`src/rtl/uart_rx_unit.sv`:
```
// -----------------------------------------------------------------------------
// uart_rx_unit
//
// Serial-line receive front end for the debug core. The raw uart_rx pin is
// passed through a two-flop synchroniser, 8N1 frames are deserialised by a
// small FSM, and good bytes are buffered in a first-word-fall-through FIFO
// that the core drains with a valid/ready handshake. Framing errors, FIFO
// overflow and an end-of-transfer idle timeout are reported as one-cycle
// pulses.
//
// Optional feature macro: UART_RX_PARITY_EN
//   When defined, an even-parity bit is expected between the last data bit and
//   the stop bit, and the o_parity_error pulse output is added. When undefined
//   the receiver is 8N1 only and o_parity_error does not exist.
//
// Parameters:
//   CLKS_PER_BIT    clock cycles per UART bit (>= 8)
//   FIFO_DEPTH      receive FIFO slots (power of 2)
//   FIFO_ADDR_WIDTH log2(FIFO_DEPTH)
//   IDLE_BITS       idle bit periods after a good frame before o_idle_timeout
//
// Ports:
//   i_clk           system clock, rising edge
//   i_rst           synchronous reset, active-high
//   i_uart_rx       raw asynchronous serial input, idle-high
//   o_rx_data       byte at the FIFO head (meaningful while o_rx_valid)
//   o_rx_valid      FIFO not empty
//   i_rx_ready      consumer accepts the head byte this cycle
//   o_fifo_count    FIFO occupancy
//   o_frame_error   pulse: stop bit sampled low
//   o_overflow      pulse: completed byte dropped, FIFO full
//   o_parity_error  pulse: parity mismatch (UART_RX_PARITY_EN only)
//   o_idle_timeout  pulse: line idle IDLE_BITS bit periods after a good frame
// -----------------------------------------------------------------------------
module uart_rx_unit #(
    parameter int unsigned CLKS_PER_BIT    = 868,
    parameter int unsigned FIFO_DEPTH      = 4,
    parameter int unsigned FIFO_ADDR_WIDTH = 2,
    parameter int unsigned IDLE_BITS       = 10
) (
    input  logic                       i_clk,
    input  logic                       i_rst,
    input  logic                       i_uart_rx,
    output logic [7:0]                 o_rx_data,
    output logic                       o_rx_valid,
    input  logic                       i_rx_ready,
    output logic [FIFO_ADDR_WIDTH:0]   o_fifo_count,
    output logic                       o_frame_error,
    output logic                       o_overflow,
`ifdef UART_RX_PARITY_EN
    output logic                       o_parity_error,
`endif
    output logic                       o_idle_timeout
);

    localparam int unsigned CNT_W  = $clog2(CLKS_PER_BIT);
    localparam int unsigned IDLE_W = $clog2(IDLE_BITS + 1);

    localparam logic [CNT_W-1:0]         CNT_LAST  = CNT_W'(CLKS_PER_BIT - 1);
    localparam logic [CNT_W-1:0]         CNT_MID   = CNT_W'(CLKS_PER_BIT / 2 - 1);
    localparam logic [IDLE_W-1:0]        IDLE_LAST = IDLE_W'(IDLE_BITS - 1);
    localparam logic [FIFO_ADDR_WIDTH:0] FIFO_FULL = (FIFO_ADDR_WIDTH + 1)'(FIFO_DEPTH);

    typedef enum logic [2:0] {
        StIdle,
        StStart,
        StData,
        StParity,
        StStop,
        StBreak
    } state_t;

    // ------------------------------------------------------------------
    // Input synchroniser
    // ------------------------------------------------------------------
    logic r_sync1;
    logic r_sync2;
    logic w_rxs;

    always_ff @(posedge i_clk) begin
        if (i_rst) begin
            r_sync1 <= 1'b1;
            r_sync2 <= 1'b1;
        end else begin
            r_sync1 <= i_uart_rx;
            r_sync2 <= r_sync1;
        end
    end

    assign w_rxs = r_sync2;

    // ------------------------------------------------------------------
    // Receive FSM and idle timer
    // ------------------------------------------------------------------
    state_t             r_state;
    state_t             w_state_d;
    logic [CNT_W-1:0]   r_cnt;
    logic [CNT_W-1:0]   w_cnt_d;
    logic [2:0]         r_bit_idx;
    logic [2:0]         w_bit_idx_d;
    logic [7:0]         r_shift;
    logic [7:0]         w_shift_d;
    logic               r_idle_armed;
    logic               w_idle_armed_d;
    logic [IDLE_W-1:0]  r_idle_bits;
    logic [IDLE_W-1:0]  w_idle_bits_d;

    logic               w_push;
    logic               w_frame_err;
    logic               w_idle_fire;

`ifdef UART_RX_PARITY_EN
    logic               r_parity_bit;
    logic               w_parity_bit_d;
    logic               w_parity_err;
    logic               r_parity_error;
`endif

    always_ff @(posedge i_clk) begin
        if (i_rst) begin
            r_state      <= StIdle;
            r_cnt        <= '0;
            r_bit_idx    <= '0;
            r_shift      <= '0;
            r_idle_armed <= 1'b0;
            r_idle_bits  <= '0;
`ifdef UART_RX_PARITY_EN
            r_parity_bit <= 1'b0;
`endif
        end else begin
            r_state      <= w_state_d;
            r_cnt        <= w_cnt_d;
            r_bit_idx    <= w_bit_idx_d;
            r_shift      <= w_shift_d;
            r_idle_armed <= w_idle_armed_d;
            r_idle_bits  <= w_idle_bits_d;
`ifdef UART_RX_PARITY_EN
            r_parity_bit <= w_parity_bit_d;
`endif
        end
    end

    always_comb begin
        w_state_d      = r_state;
        w_cnt_d        = r_cnt;
        w_bit_idx_d    = r_bit_idx;
        w_shift_d      = r_shift;
        w_idle_armed_d = r_idle_armed;
        w_idle_bits_d  = r_idle_bits;
        w_push         = 1'b0;
        w_frame_err    = 1'b0;
        w_idle_fire    = 1'b0;
`ifdef UART_RX_PARITY_EN
        w_parity_bit_d = r_parity_bit;
        w_parity_err   = 1'b0;
`endif

        case (r_state)
            StIdle: begin
                if (!w_rxs) begin
                    // Start edge: restart the idle count but stay armed.
                    w_state_d     = StStart;
                    w_cnt_d       = '0;
                    w_idle_bits_d = '0;
                end else if (r_idle_armed) begin
                    // The bit counter is otherwise unused in IDLE, so it
                    // doubles as the idle bit-period timer.
                    if (r_cnt == CNT_LAST) begin
                        w_cnt_d = '0;
                        if (r_idle_bits == IDLE_LAST) begin
                            w_idle_fire    = 1'b1;
                            w_idle_armed_d = 1'b0;
                            w_idle_bits_d  = '0;
                        end else begin
                            w_idle_bits_d = r_idle_bits + 1'b1;
                        end
                    end else begin
                        w_cnt_d = r_cnt + 1'b1;
                    end
                end
            end

            StStart: begin
                if (r_cnt == CNT_MID) begin
                    w_cnt_d = '0;
                    if (w_rxs) begin
                        // Line went back high before mid start bit: glitch.
                        w_state_d = StIdle;
                    end else begin
                        w_state_d   = StData;
                        w_bit_idx_d = '0;
                    end
                end else begin
                    w_cnt_d = r_cnt + 1'b1;
                end
            end

            StData: begin
                if (r_cnt == CNT_LAST) begin
                    w_cnt_d     = '0;
                    w_shift_d   = {w_rxs, r_shift[7:1]};
                    w_bit_idx_d = r_bit_idx + 1'b1;
                    if (r_bit_idx == 3'd7) begin
`ifdef UART_RX_PARITY_EN
                        w_state_d = StParity;
`else
                        w_state_d = StStop;
`endif
                    end
                end else begin
                    w_cnt_d = r_cnt + 1'b1;
                end
            end

`ifdef UART_RX_PARITY_EN
            StParity: begin
                if (r_cnt == CNT_LAST) begin
                    w_cnt_d        = '0;
                    w_parity_bit_d = w_rxs;
                    w_state_d      = StStop;
                end else begin
                    w_cnt_d = r_cnt + 1'b1;
                end
            end
`endif

            StStop: begin
                if (r_cnt == CNT_LAST) begin
                    w_cnt_d = '0;
                    if (w_rxs) begin
                        w_state_d = StIdle;
`ifdef UART_RX_PARITY_EN
                        if (^{r_shift, r_parity_bit}) begin
                            w_parity_err   = 1'b1;
                            w_idle_armed_d = 1'b0;
                        end else
`endif
                        begin
                            w_push         = 1'b1;
                            w_idle_armed_d = 1'b1;
                            w_idle_bits_d  = '0;
                        end
                    end else begin
                        // Framing error wins over parity; wait out the low line.
                        w_frame_err    = 1'b1;
                        w_idle_armed_d = 1'b0;
                        w_state_d      = StBreak;
                    end
                end else begin
                    w_cnt_d = r_cnt + 1'b1;
                end
            end

            StBreak: begin
                if (w_rxs) begin
                    w_state_d     = StIdle;
                    w_cnt_d       = '0;
                    w_idle_bits_d = '0;
                end
            end

            default: begin
                w_state_d = StIdle;
                w_cnt_d   = '0;
            end
        endcase
    end

    // ------------------------------------------------------------------
    // Receive FIFO (first-word fall-through)
    // ------------------------------------------------------------------
    logic [7:0]                 r_mem [FIFO_DEPTH];
    logic [FIFO_ADDR_WIDTH-1:0] r_wr_ptr;
    logic [FIFO_ADDR_WIDTH-1:0] r_rd_ptr;
    logic [FIFO_ADDR_WIDTH:0]   r_count;
    logic                       w_pop;
    logic                       w_full;
    logic                       w_push_ok;
    logic                       w_overflow;

    assign w_full     = (r_count == FIFO_FULL);
    assign w_pop      = o_rx_valid & i_rx_ready;
    // A simultaneous pop frees the slot, so a push into a full FIFO is legal.
    assign w_push_ok  = w_push & (~w_full | w_pop);
    assign w_overflow = w_push & w_full & ~w_pop;

    always_ff @(posedge i_clk) begin
        if (i_rst) begin
            r_wr_ptr <= '0;
            r_rd_ptr <= '0;
            r_count  <= '0;
            for (int i = 0; i < int'(FIFO_DEPTH); i++) begin
                r_mem[i] <= '0;
            end
        end else begin
            if (w_push_ok) begin
                r_mem[r_wr_ptr] <= r_shift;
                r_wr_ptr        <= r_wr_ptr + 1'b1;
            end
            if (w_pop) begin
                r_rd_ptr <= r_rd_ptr + 1'b1;
            end
            case ({w_push_ok, w_pop})
                2'b10:   r_count <= r_count + 1'b1;
                2'b01:   r_count <= r_count - 1'b1;
                default: r_count <= r_count;
            endcase
        end
    end

    // ------------------------------------------------------------------
    // Status pulses
    // ------------------------------------------------------------------
    logic r_frame_error;
    logic r_overflow;
    logic r_idle_timeout;

    always_ff @(posedge i_clk) begin
        if (i_rst) begin
            r_frame_error  <= 1'b0;
            r_overflow     <= 1'b0;
            r_idle_timeout <= 1'b0;
`ifdef UART_RX_PARITY_EN
            r_parity_error <= 1'b0;
`endif
        end else begin
            r_frame_error  <= w_frame_err;
            r_overflow     <= w_overflow;
            r_idle_timeout <= w_idle_fire;
`ifdef UART_RX_PARITY_EN
            r_parity_error <= w_parity_err;
`endif
        end
    end

    assign o_rx_data      = r_mem[r_rd_ptr];
    assign o_rx_valid     = (r_count != '0);
    assign o_fifo_count   = r_count;
    assign o_frame_error  = r_frame_error;
    assign o_overflow     = r_overflow;
    assign o_idle_timeout = r_idle_timeout;
`ifdef UART_RX_PARITY_EN
    assign o_parity_error = r_parity_error;
`endif

endmodule

```
`config.mk`:
```
export PLATFORM = asap7
export DESIGN_NAME = uart_rx_unit
export DESIGN_NICKNAME = d
export VERILOG_FILES = /design/src/rtl/uart_rx_unit.sv
export SDC_FILE = /design/constraint.sdc
export NUM_CORES = 1
export LEC_CHECK = 0
export BUFFER_PORTS_ARGS = -buffer_cell BUFx2_ASAP7_75t_R
export CAP_MARGIN = 15
export CORE_MARGIN = 1
export CORE_UTILIZATION = 48
export CORNER = TC
export CTS_CLUSTER_SIZE = 8
export DETAILED_ROUTE_END_ITERATION = 7
export HOLD_SLACK_MARGIN = 6.0
export PLACE_DENSITY = 0.78
export SYNTH_ARGS = -nofsm -noshare
export SYNTH_HDL_FRONTEND = slang
export SYNTH_SLANG_ARGS = --single-unit
```
`constraint.sdc`:
```
# times in ps, capacitances in fF
create_clock -name i_clk -period 261 [get_ports i_clk]
set_input_delay 26.1 -clock i_clk [delete_from_list [all_inputs] [get_ports i_clk]]
set_output_delay 26.1 -clock i_clk [all_outputs]
set_load 1 [all_outputs]
```
==> flow_metrics.py, run 1 <==
metrics = {
    "clock_tree": {
        "cts_tree": "done",
        "clk_latency_ps": 64,
        "cts_buffers": 9,
        "cts.path.max_buffers": 2,
        "clk_pin_slew_worst_paths_ps": 23,
        "h-tree-depth": 3,
        "cts_root_buf": "BUFx4",
        "clkSinkCount": 75,
    },
    "floorplan": {
        "core_area_um2": 113.2,
        "die_area_um2": 163.2,
        "die_w_um": 12.77,
        "start_util_pct": 49.25,
        "die_h_um": 12.77,
        "pin_count": 19,
        "rows": 39,
    },
    "grt": {
        "grt_pass1_wl_um": 1766,
        "grt_start_max_net_pins": 51,
        "gr-usage-all-layers_pct": 8.208,
        "grt_overflow": 0,
        "grt_pass1_vias": 4001,
    },
    "place": {
        "dp_slack_ps": -32.62,
        "gp_congestion": 0.5090,
        "port_buffers": 18,
        "dp_hpwl_um": 738,
        "dpl_cell_area_um2": 63.07,
    },
    "logic_synthesis": {
        "synthArstFlopShare_pct": 0,
        "ys.flop_type": "DFFHQNx1",
        "synthTopCellsByCount": "DFFHQNx1, OR3x1, INVx1, NAND2x1, OAI21x1",
        "avgSynthCellArea_um2": 0.1249,
        "ys_top_cells_by_area": "DFFHQNx1, OR3x1, OAI21x1",
        "synth_most_common_cell": "DFFHQNx1",
        "yosys_warnings": 1,
        "yosysSeqAreaShare_pct": 39.25,
        "synth_top_cell_by_area": "DFFHQNx1",
        "mappedNetlistArea_um2": 55.73,
        "netlist.area_leader.share_pct": 39.25,
        "syn_inst": 446,
        "ys_ff_latch": 75,
        "syn-num-nets": 450,
        "ys_types": 30,
    },
    "sta": {
        "maxSlewHeadroom_pct": 55.63,
        "min_period_over_period_pct": 115.2,
        "skew_ps": 3.928,
        "rsz0062_at_grt": "yes",
        "final-hold-violation-count": 0,
        "setup_slack_ps": -39.70,
        "fmax_ghz": 3.326,
        "finalCriticalPeriod_ps": 300.7,
        "slew_viol_final": 0,
        "worst_pin_slew_ps": 142.0,
        "setup_violations": 75,
    },
    "critical_path": {
        "cp_top_family": "simple AND/OR/NAND/NOR gates",
        "critPathLaunchType": "flop",
        "setup.worst_path.start": "r_state[2]$_SDFFE_PP0P_",
        "crit_chain": "BUFx3 -> INVx2 -> AND3x4 -> OA21x2 -> OR5x1 -> OR3x1 -> AOI21x1",
        "worst-path-max-fanout": 6,
        "cp.required_ps": 308,
        "reg2reg_setup_slack_ps": -40,
        "reg2reg_from": "r_state[2]$_SDFFE_PP0P_",
        "critPathSlowestCell": "DFFHQNx1",
        "path_buf_inv": 2,
        "end_kind": "flop",
        "critPathArrivalTime_ps": 348,
        "crit_type": "reg -> reg",
        "critPathMaxStageDelay_ps": 71,
        "r2r_end": "r_state[0]$_SDFFE_PP0P_",
        "r2r_cells": 7,
    },
    "flow_run": {
        "maxCapViolCount": 0,
    },
    "cells_and_area": {
        "regArea_um2": 21.87,
        "syn_to_final_growth_pct": 24.28,
        "layout-drive-gt1-share_pct": 38.81,
        "fin_nets": 537,
        "antenna_cells": 0,
        "multi_input_area_um2": 30.85,
        "fin_area_um2": 69.26,
        "nFillCells": 544,
    },
    "detailed_routing": {
        "via_per_inst": 6.800,
        "wl_per_cell_um": 1.757,
        "routed_wl_um": 1079,
        "vias": 4175,
        "drt_pre_antenna_iters": 4,
        "antenna_left": 0,
        "drc": 0,
        "drtIter0Drc": 109,
    },
    "worst_hold_path": {
        "hp-class": "in -> reg",
        "holdPathEnd": "r_sync1$_SDFF_PP1_",
        "hold_depth": 4,
        "hold_start": "i_uart_rx",
    },
    "pwr": {
        "power_leakage_nw": 76.37,
        "max-vdd-ir-drop_uv": 6882,
        "p_int_mw": 0.6636,
        "clkPwrFrac_pct": 27.3,
        "swShare_pct": 29.33,
        "power_frac_comb_pct": 32.5,
        "power.density_nw_per_um2": 13560,
        "switchingPower_mw": 0.2754,
        "p_seq_share_pct": 40.2,
    },
    "run_status": {
        "outcome": "finished, violations left",
        "violations": "negative setup slack",
    },
}
-- layout by cell type (no fill, tap or decap), drive strengths merged, types with 3 or more instances in the layout --
master / n
BUF: 117
DFFHQN: 75
OR3: 59
INV: 52
NAND2: 41
OAI21: 39
AO21: 23
OA211: 22
NOR2: 20
AND3: 16
OA21: 14
AND2: 11
AOI21: 7
XNOR2: 7
AND4: 7
OR4: 7
OR2: 6
OR5: 6
AND5: 3
-- layer usage --
| metal | wire length [µm] | vias up | GRT usage, % |
|---|---|---|---|
| M4 | 81 | 30 | 2.550 |
| M1 | - | 1697 | - |
| M6 | 0 | 0 | 0 |
| M3 | 583 | 176 | 18.24 |
| M7 | 0 | - | 0 |
| M2 | 389 | 2272 | 16.76 |
| M5 | 25 | 0 | 2.157 |
-- timing repair --
action / in CTS / in global routing
endpoints found under the hold margin: 1 / 0
gates cloned: 3 / 0
pin swaps: 54 / 37
setup buffers: 18 / 6
setup endpoints to repair: 72 / 76
hold buffers: 2 / 0
gates resized for setup: 26 / 14
-- sequential cells by signal, indices dropped and copies added (netlist names), 2 cells and up, named ones only --
name	cells
r_wr_ptr	2
r_cnt	10
r_shift	8
r_state	3
o_fifo_count	3
r_mem	32
r_rd_ptr	2
r_bit_idx	3
r_idle_bits	4
-- power by group through the flow --
| stage | combinational (mW) | clock [mW] | sequential, mW |
|---|---|---|---|
| after floorplan | 0.187 | 0 | 0.391 |
| after global placement | 0.262 | 0 | 0.392 |
| after detailed placement | 0.266 | 0 | 0.392 |
| after CTS | 0.297 | 0.257 | 0.377 |
| after global routing | 0.317 | 0.266 | 0.378 |
| final | 0.305 | 0.256 | 0.377 |
-- through the flow --
step	TNS (ps)	hold slack [ps]	cells	total power [mW]	utilization, %
final	-1107	16.91	614	0.9391	61.20
after global placement	-1131	46.97	576	0.6543	55.74
after global routing	-1562	13.75	614	0.9614	61.20
after CTS	-899.0	15.82	610	0.9313	60.07
after floorplan	-883.2	36.22	446	0.5780	-
after detailed placement	-1293	47.53	576	0.6582	55.74
-- tightest hold or removal path, delay by kind of cell --
kind          cells  cell delay, ps
simple gates      1              21
buf+inv           3              48
-- cell type report --
cell class,count,area share (%)
clock inverter,2,0.2526
sequential,75,31.58
inverter,50,3.263
tap,78,3.284
timing repair buffer,105,14.53
multi-input combinational,292,44.55
clock buffer,12,2.547
-- logic make-up after synthesis --
group           count (synthesis)  synth area share [%]
simple gates                  176                 28.99
flops                          75                 39.25
buf+inv                        80                 8.320
xor+xnor                        8                 2.302
compound gates                107                 21.14
-- worst max-delay path by stage --
stage / end / depth (start not counted)
finish: r_state[0]$_SDFFE_PP0P_ / 7
global placement: r_state[2]$_SDFFE_PP0P_ / 6
floorplan: r_state[0]$_SDFFE_PP0P_ / 7
detailed placement: r_state[0]$_SDFFE_PP0P_ / 6
CTS: r_state[0]$_SDFFE_PP0P_ / 6
global route: r_state[0]$_SDFFE_PP0P_ / 7
Note: power is estimated with default switching activity, not from simulation.
==> run 2: changes to the inputs <==
--- a/config.mk
+++ b/config.mk
@@ -5,6 +5,7 @@
 export SDC_FILE = /design/constraint.sdc
 export NUM_CORES = 1
 export LEC_CHECK = 0
+export ABC_AREA = 1
 export BUFFER_PORTS_ARGS = -buffer_cell BUFx2_ASAP7_75t_R
 export CAP_MARGIN = 15
 export CORE_MARGIN = 1
==> run 2 against run 1 <==
The flow still finishes with violations (negative setup slack). Synthesized cell count grew 10%. Non-clock buffer count shrank 4. Worst hold slack lost 3.3 ps. Setup slack gained 17 ps. Core utilization grew 0.37 points. Via count grew 1.4%. Cell area grew 5.8%. Global-route usage is essentially flat. Area after synthesis grew 6.0%.
==> flow_metrics.py, run 2 <==
metrics = {
    "clock_tree": {
        "clk_latency_ps": 65,
        "h-tree-depth": 3,
        "clk_pin_slew_worst_paths_ps": 28,
        "cts_root_buf": "BUFx4",
        "cts.path.max_buffers": 2,
        "cts_tree": "done",
        "cts_buffers": 9,
        "clkSinkCount": 75,
    },
    "floorplan": {
        "start_util_pct": 49.64,
        "die_area_um2": 171.4,
        "die_w_um": 13.09,
        "rows": 40,
        "die_h_um": 13.09,
        "core_area_um2": 119.0,
        "pin_count": 19,
    },
    "pwr": {
        "p_int_mw": 0.6235,
        "switchingPower_mw": 0.3030,
        "power_frac_comb_pct": 30.5,
        "power.density_nw_per_um2": 12650,
        "swShare_pct": 32.70,
        "p_seq_share_pct": 40.1,
        "clkPwrFrac_pct": 29.5,
        "power_leakage_nw": 76.81,
        "max-vdd-ir-drop_uv": 4771,
    },
    "place": {
        "dp_slack_ps": -24.58,
        "dpl_cell_area_um2": 67.00,
        "port_buffers": 18,
        "gp_congestion": 0.5620,
        "dp_hpwl_um": 789.3,
    },
    "detailed_routing": {
        "drtIter0Drc": 91,
        "vias": 4232,
        "wl_per_cell_um": 1.617,
        "via_per_inst": 6.354,
        "drt_pre_antenna_iters": 3,
        "routed_wl_um": 1077,
        "antenna_left": 0,
        "drc": 0,
    },
    "sta": {
        "setup_slack_ps": -22.55,
        "fmax_ghz": 3.527,
        "skew_ps": 4.613,
        "finalCriticalPeriod_ps": 283.6,
        "min_period_over_period_pct": 108.6,
        "maxSlewHeadroom_pct": 81.76,
        "worst_pin_slew_ps": 58.38,
        "final-hold-violation-count": 0,
        "slew_viol_final": 0,
        "rsz0062_at_grt": "yes",
        "setup_violations": 62,
    },
    "cells_and_area": {
        "layout-drive-gt1-share_pct": 32.25,
        "final_common_cell": "DFFHQNx1",
        "syn_to_final_growth_pct": 24.02,
        "nFillCells": 569,
        "largest_register": "r_mem",
        "regArea_um2": 21.87,
        "fin_nets": 585,
        "largest_reg_flops": 32,
        "fin_area_um2": 73.25,
        "final_cell_mix": "DFFHQNx1, INVx1, BUFx3",
        "multi_input_area_um2": 32.99,
        "antenna_cells": 0,
        "top_regs": "r_mem (32), r_cnt (10), r_shift (8)",
    },
    "run_status": {
        "violations": "negative setup slack",
        "outcome": "finished, violations left",
    },
    "logic_synthesis": {
        "syn-num-nets": 495,
        "yosys_warnings": 1,
        "avgSynthCellArea_um2": 0.1203,
        "ys_ff_latch": 75,
        "synthTopCellsByCount": "INVx1, DFFHQNx1, NAND2x1, AO21x1, OAI21x1",
        "ys.flop_type": "DFFHQNx1",
        "netlist.area_leader.share_pct": 37.03,
        "synth_top_cell_by_area": "DFFHQNx1",
        "ys_types": 29,
        "yosysSeqAreaShare_pct": 37.03,
        "synth_most_common_cell": "INVx1",
        "ys_top_cells_by_area": "DFFHQNx1, NAND2x1, AO21x1",
        "mappedNetlistArea_um2": 59.06,
        "synthArstFlopShare_pct": 0,
        "syn_inst": 491,
    },
    "critical_path": {
        "cp.required_ps": 313,
        "crit_chain": "INVx3 -> NOR2x2 -> NAND2x2 -> NOR3x2 -> NAND3x2 -> BUFx6f -> BUFx6f -> OR3x1 -> BUFx6f -> OAI21x1",
        "critPathMaxStageDelay_ps": 70,
        "crit_type": "reg -> reg",
        "path_buf_inv": 4,
        "cpMostUsedCell": "BUFx6f",
        "worst-path-max-fanout": 8,
        "critPathLaunchType": "flop",
        "critPathSlowestCell": "DFFHQNx1",
        "end_kind": "flop",
        "cp_top_family": "simple AND/OR/NAND/NOR gates",
        "critPathArrivalTime_ps": 335,
    },
    "worst_hold_path": {
        "hp-class": "in -> reg",
    },
    "grt": {
        "grt_pass1_wl_um": 1813,
        "grt_start_max_net_pins": 18,
        "grt_overflow": 0,
        "grt_pass1_vias": 4113,
        "gr-usage-all-layers_pct": 8.193,
    },
    "flow_run": {
        "maxCapViolCount": 0,
    },
}
[run 2: path summary, 6_finish.rpt]
kind | start | to | slack, ps | depth (start not counted)
setup reg to reg | r_state[1]$_SDFFE_PP0P_ | r_mem[0][0]$_SDFFCE_PN0P_ | -23 | 10
hold reg to reg | r_sync1$_SDFF_PP1_ | r_sync2$_SDFF_PP1_ | 46 | 1
hold / removal | i_rst | r_idle_armed$_SDFFE_PP0P_ | 14 | 4
setup / recovery | r_state[1]$_SDFFE_PP0P_ | r_mem[0][0]$_SDFFCE_PN0P_ | -23 | 10
[run 2: what timing repair did]
item | CTS | global route
setup buffers | 10 | 8
hold endpoints to repair | 2 | 0
setup endpoints to repair | 61 | 64
hold buffers | 4 | 0
resized for setup | 22 | 18
cloned | 0 | 0
pin swaps | 20 | 21
[run 2: tightest hold or removal path, delay by kind of cell]
family                 cells  cell delay [ps]
AO/OA/AOI/OAI              1                7
buffers and inverters      3               61
[run 2: final cells by class]
type	instances	share of cell area [%]
clock buffers	11	2.130
repair buffers	101	13.14
clock inverters	5	1.632
multi-input cells	314	45.04
flip-flops and latches	75	29.86
inverters	80	5.016
well taps	80	3.185
[run 2: layer usage]
layer	vias up	global-route usage, %	routed length (µm)
M3	183	17.28	564
M6	0	0	0
M4	24	1.564	81
M2	2268	18.52	404
M7	-	0	0
M5	0	2.422	27
M1	1757	-	-
[run 2: power by group through the flow]
stage	sequential, mW	clock (mW)	combinational [mW]
3_3_place_gp	0.386	0	0.255
4_1_cts	0.371	0.274	0.278
2_1_floorplan	0.389	0	0.185
6_report	0.371	0.273	0.282
3_5_place_dp	0.386	0	0.260
5_1_grt	0.372	0.287	0.296
[run 2: logic make-up after synthesis]
logic type	count (synthesis)	share of synthesized area, %
AOI/OAI and AO/OA	145	25.28
buffers and inverters	102	8.862
xor gates and xnor gates	5	1.358
DFF	75	37.03
and+or+nand+nor	164	27.47
[run 2: metrics by stage]
step / util [%] / TNS, ps / hold slack, ps / std cells / total power, mW
final: 61.57 / -868.4 / 13.58 / 666 / 0.9266
after global routing: 61.57 / -1446 / 9.999 / 666 / 0.9545
after CTS: 60.21 / -825.6 / 9.977 / 658 / 0.9230
after detailed placement: 56.31 / -965.4 / 46.54 / 628 / 0.6461
after global placement: 56.31 / -750.4 / 46.63 / 628 / 0.6406
after floorplan: - / -1309 / 36.22 / 491 / 0.5744
==> run 3: changes to the inputs <==
--- a/config.mk
+++ b/config.mk
@@ -9,12 +9,12 @@
 export BUFFER_PORTS_ARGS = -buffer_cell BUFx2_ASAP7_75t_R
 export CAP_MARGIN = 15
 export CORE_MARGIN = 1
-export CORE_UTILIZATION = 48
+export CORE_UTILIZATION = 55
 export CORNER = TC
 export CTS_CLUSTER_SIZE = 8
 export DETAILED_ROUTE_END_ITERATION = 7
-export HOLD_SLACK_MARGIN = 6.0
-export PLACE_DENSITY = 0.78
+export PLACE_DENSITY = 0.86
+export SLEW_MARGIN = 20
 export SYNTH_ARGS = -nofsm -noshare
 export SYNTH_HDL_FRONTEND = slang
 export SYNTH_SLANG_ARGS = --single-unit
==> run 3 against run 2 <==
Cell count down 0.60%. Clock skew is 2.2 ps higher. Combinational power increased by 7%. Clock power fell by 24%. First-iteration DRC count increased by 30%. Global-route usage is 1.1 points higher. Cell area shrank 2.2%. Die area shrank 11%. Sequential share of layout area increased by 0.73 points. Setup slack got worse by 7.4 ps. The run still ends with negative setup slack unresolved. Flip-flop and latch count unchanged. Critical endpoint is now r_cnt[9]$_SDFFE_PP0P_. Largest cell class unchanged. Worst hold slack got worse by 4.9 ps.
==> flow_metrics.py, run 3 (same netlist as run 2, synthesis figures left out) <==
metrics = {
    "pwr": {
        "power.density_nw_per_um2": 12280,
        "power_leakage_nw": 74.42,
        "max-vdd-ir-drop_uv": 4044,
    },
    "sta": {
        "skew_ps": 6.792,
        "min_period_over_period_pct": 111.5,
        "setup_violations": 65,
        "finalCriticalPeriod_ps": 291.0,
        "fmax_ghz": 3.437,
        "maxSlewHeadroom_pct": 80.84,
        "slew_viol_final": 0,
        "final-hold-violation-count": 0,
        "holdWs_ps": 8.699,
        "setup_slack_ps": -29.98,
        "worst_pin_slew_ps": 61.32,
        "tns_ps": -1171,
        "rsz0062_at_grt": "yes",
    },
    "cells_and_area": {
        "fin_util_pct": 67.66,
        "fin_area_um2": 71.60,
        "largest_reg_flops": 32,
        "final_cell_mix": "INVx1, BUFx3, DFFHQNx1",
        "top_regs": "r_mem (32), r_cnt (10), r_shift (8)",
        "fin_nets": 585,
        "syn_to_final_growth_pct": 21.23,
        "layout-drive-gt1-share_pct": 32.94,
        "largest_register": "r_mem",
        "antenna_cells": 0,
    },
    "grt": {
        "grt_overflow": 0,
        "gr-usage-all-layers_pct": 9.332,
        "grt_start_max_net_pins": 21,
        "grt_pass1_vias": 4076,
        "grt_pass1_wl_um": 1855,
    },
    "detailed_routing": {
        "vias": 4351,
        "routed_wl_um": 1112,
        "drt_pre_antenna_iters": 3,
        "antenna_left": 0,
        "via_per_inst": 6.573,
        "wl_per_cell_um": 1.680,
        "drtIter0Drc": 118,
        "drc": 0,
    },
    "critical_path": {
        "cpMostUsedCell": "NOR2x2",
        "crit_type": "reg -> reg",
        "path_buf_inv": 1,
        "cp_top_family": "simple AND/OR/NAND/NOR gates",
        "crit_chain": "NOR2x2 -> NAND2x2 -> NOR2x2 -> AND2x4 -> NOR2x2 -> NOR3x2 -> AOI21x1 -> BUFx6f -> NAND2x1 -> AOI21x1",
        "worst-path-max-fanout": 8,
        "end_kind": "flop",
        "critPathMaxStageDelay_ps": 76,
        "cp.required_ps": 311,
        "critPathSlowestCell": "DFFHQNx1",
        "critPathArrivalTime_ps": 341,
        "critPathLaunchType": "flop",
    },
    "floorplan": {
        "pin_count": 19,
        "die_area_um2": 152.8,
        "die_h_um": 12.36,
        "die_w_um": 12.36,
        "rows": 38,
        "core_area_um2": 105.8,
        "start_util_pct": 55.81,
    },
    "run_status": {
        "outcome": "finished, violations left",
        "violations": "negative setup slack",
    },
    "clock_tree": {
        "clk_pin_slew_worst_paths_ps": 41,
        "clkSinkCount": 75,
        "cts_buffers": 9,
        "cts_tree": "done",
        "clk_latency_ps": 67,
        "h-tree-depth": 3,
        "cts_root_buf": "BUFx2",
        "cts.path.max_buffers": 2,
    },
    "place": {
        "gp_congestion": 0.5902,
        "port_buffers": 18,
        "dpl_cell_area_um2": 66.65,
        "dp_hpwl_um": 772.6,
    },
    "flow_run": {
        "maxCapViolCount": 0,
    },
    "worst_hold_path": {
        "hp-class": "in -> reg",
    },
}
run 3: tightest hold or removal path: stages:
cell     delay (ps)
BUFx2            13
BUFx2            20
BUFx6f           25
AOI21x1          11
run 3: routing by layer:
| layer | wire length (µm) | GRT usage [%] | share of wire [%] |
|---|---|---|---|
| M2 | 389 | 21.58 | 35 |
| M3 | 573 | 19.29 | 52 |
| M4 | 124 | 2.158 | 11 |
| M5 | 23 | 2.368 | 2.1 |
| M6 | 0 | 0 | 0 |
| M7 | 0 | 0 | 0 |
run 3: report_power, final:
group	switching (mW)	internal [mW]
combinational	0.158	0.143
sequential	0.0121	0.360
clock	0.127	0.0792
run 3: area by class of cell:
cell class | count | area (µm²)
tap | 76 | 2.216
fill | 457 | 34.22
timing repair buffer | 100 | 9.317
multi-input combinational | 314 | 32.89
timing repair inverter | 1 | 0.1021
clock inverter | 4 | 0.3791
sequential | 75 | 21.90
inverter | 80 | 3.660
clock buffer | 12 | 1.137
run 3: path summary, 6_finish.rpt:
check                                 end  depth (start not counted)  slack [ps]                  start
max reg2reg         r_cnt[9]$_SDFFE_PP0P_                         10         -30  r_cnt[1]$_SDFFE_PP0P_
min reg2reg            r_sync2$_SDFF_PP1_                          1          44     r_sync1$_SDFF_PP1_
min          o_fifo_count[0]$_SDFFE_PP0P_                          4           9                  i_rst
max                 r_cnt[9]$_SDFFE_PP0P_                         10         -30  r_cnt[1]$_SDFFE_PP0P_
run 3: what timing repair did:
action	CTS	global route
hold endpoints to repair	8	0
endpoints found under the setup margin	74	75
resized for setup	32	14
pin swaps	22	13
hold buffers	3	0
cloned	3	1
setup buffers	11	6
run 3: metrics by stage:
stage | power (mW) | setup slack, ps | std cells
global placement | 0.6395 | -26.29 | 622
global route | 0.9037 | -41.24 | 662
finish | 0.8794 | -29.98 | 662
detailed placement | 0.6438 | -33.44 | 622
CTS | 0.8577 | -26.81 | 655
floorplan | 0.5744 | -49.18 | 491
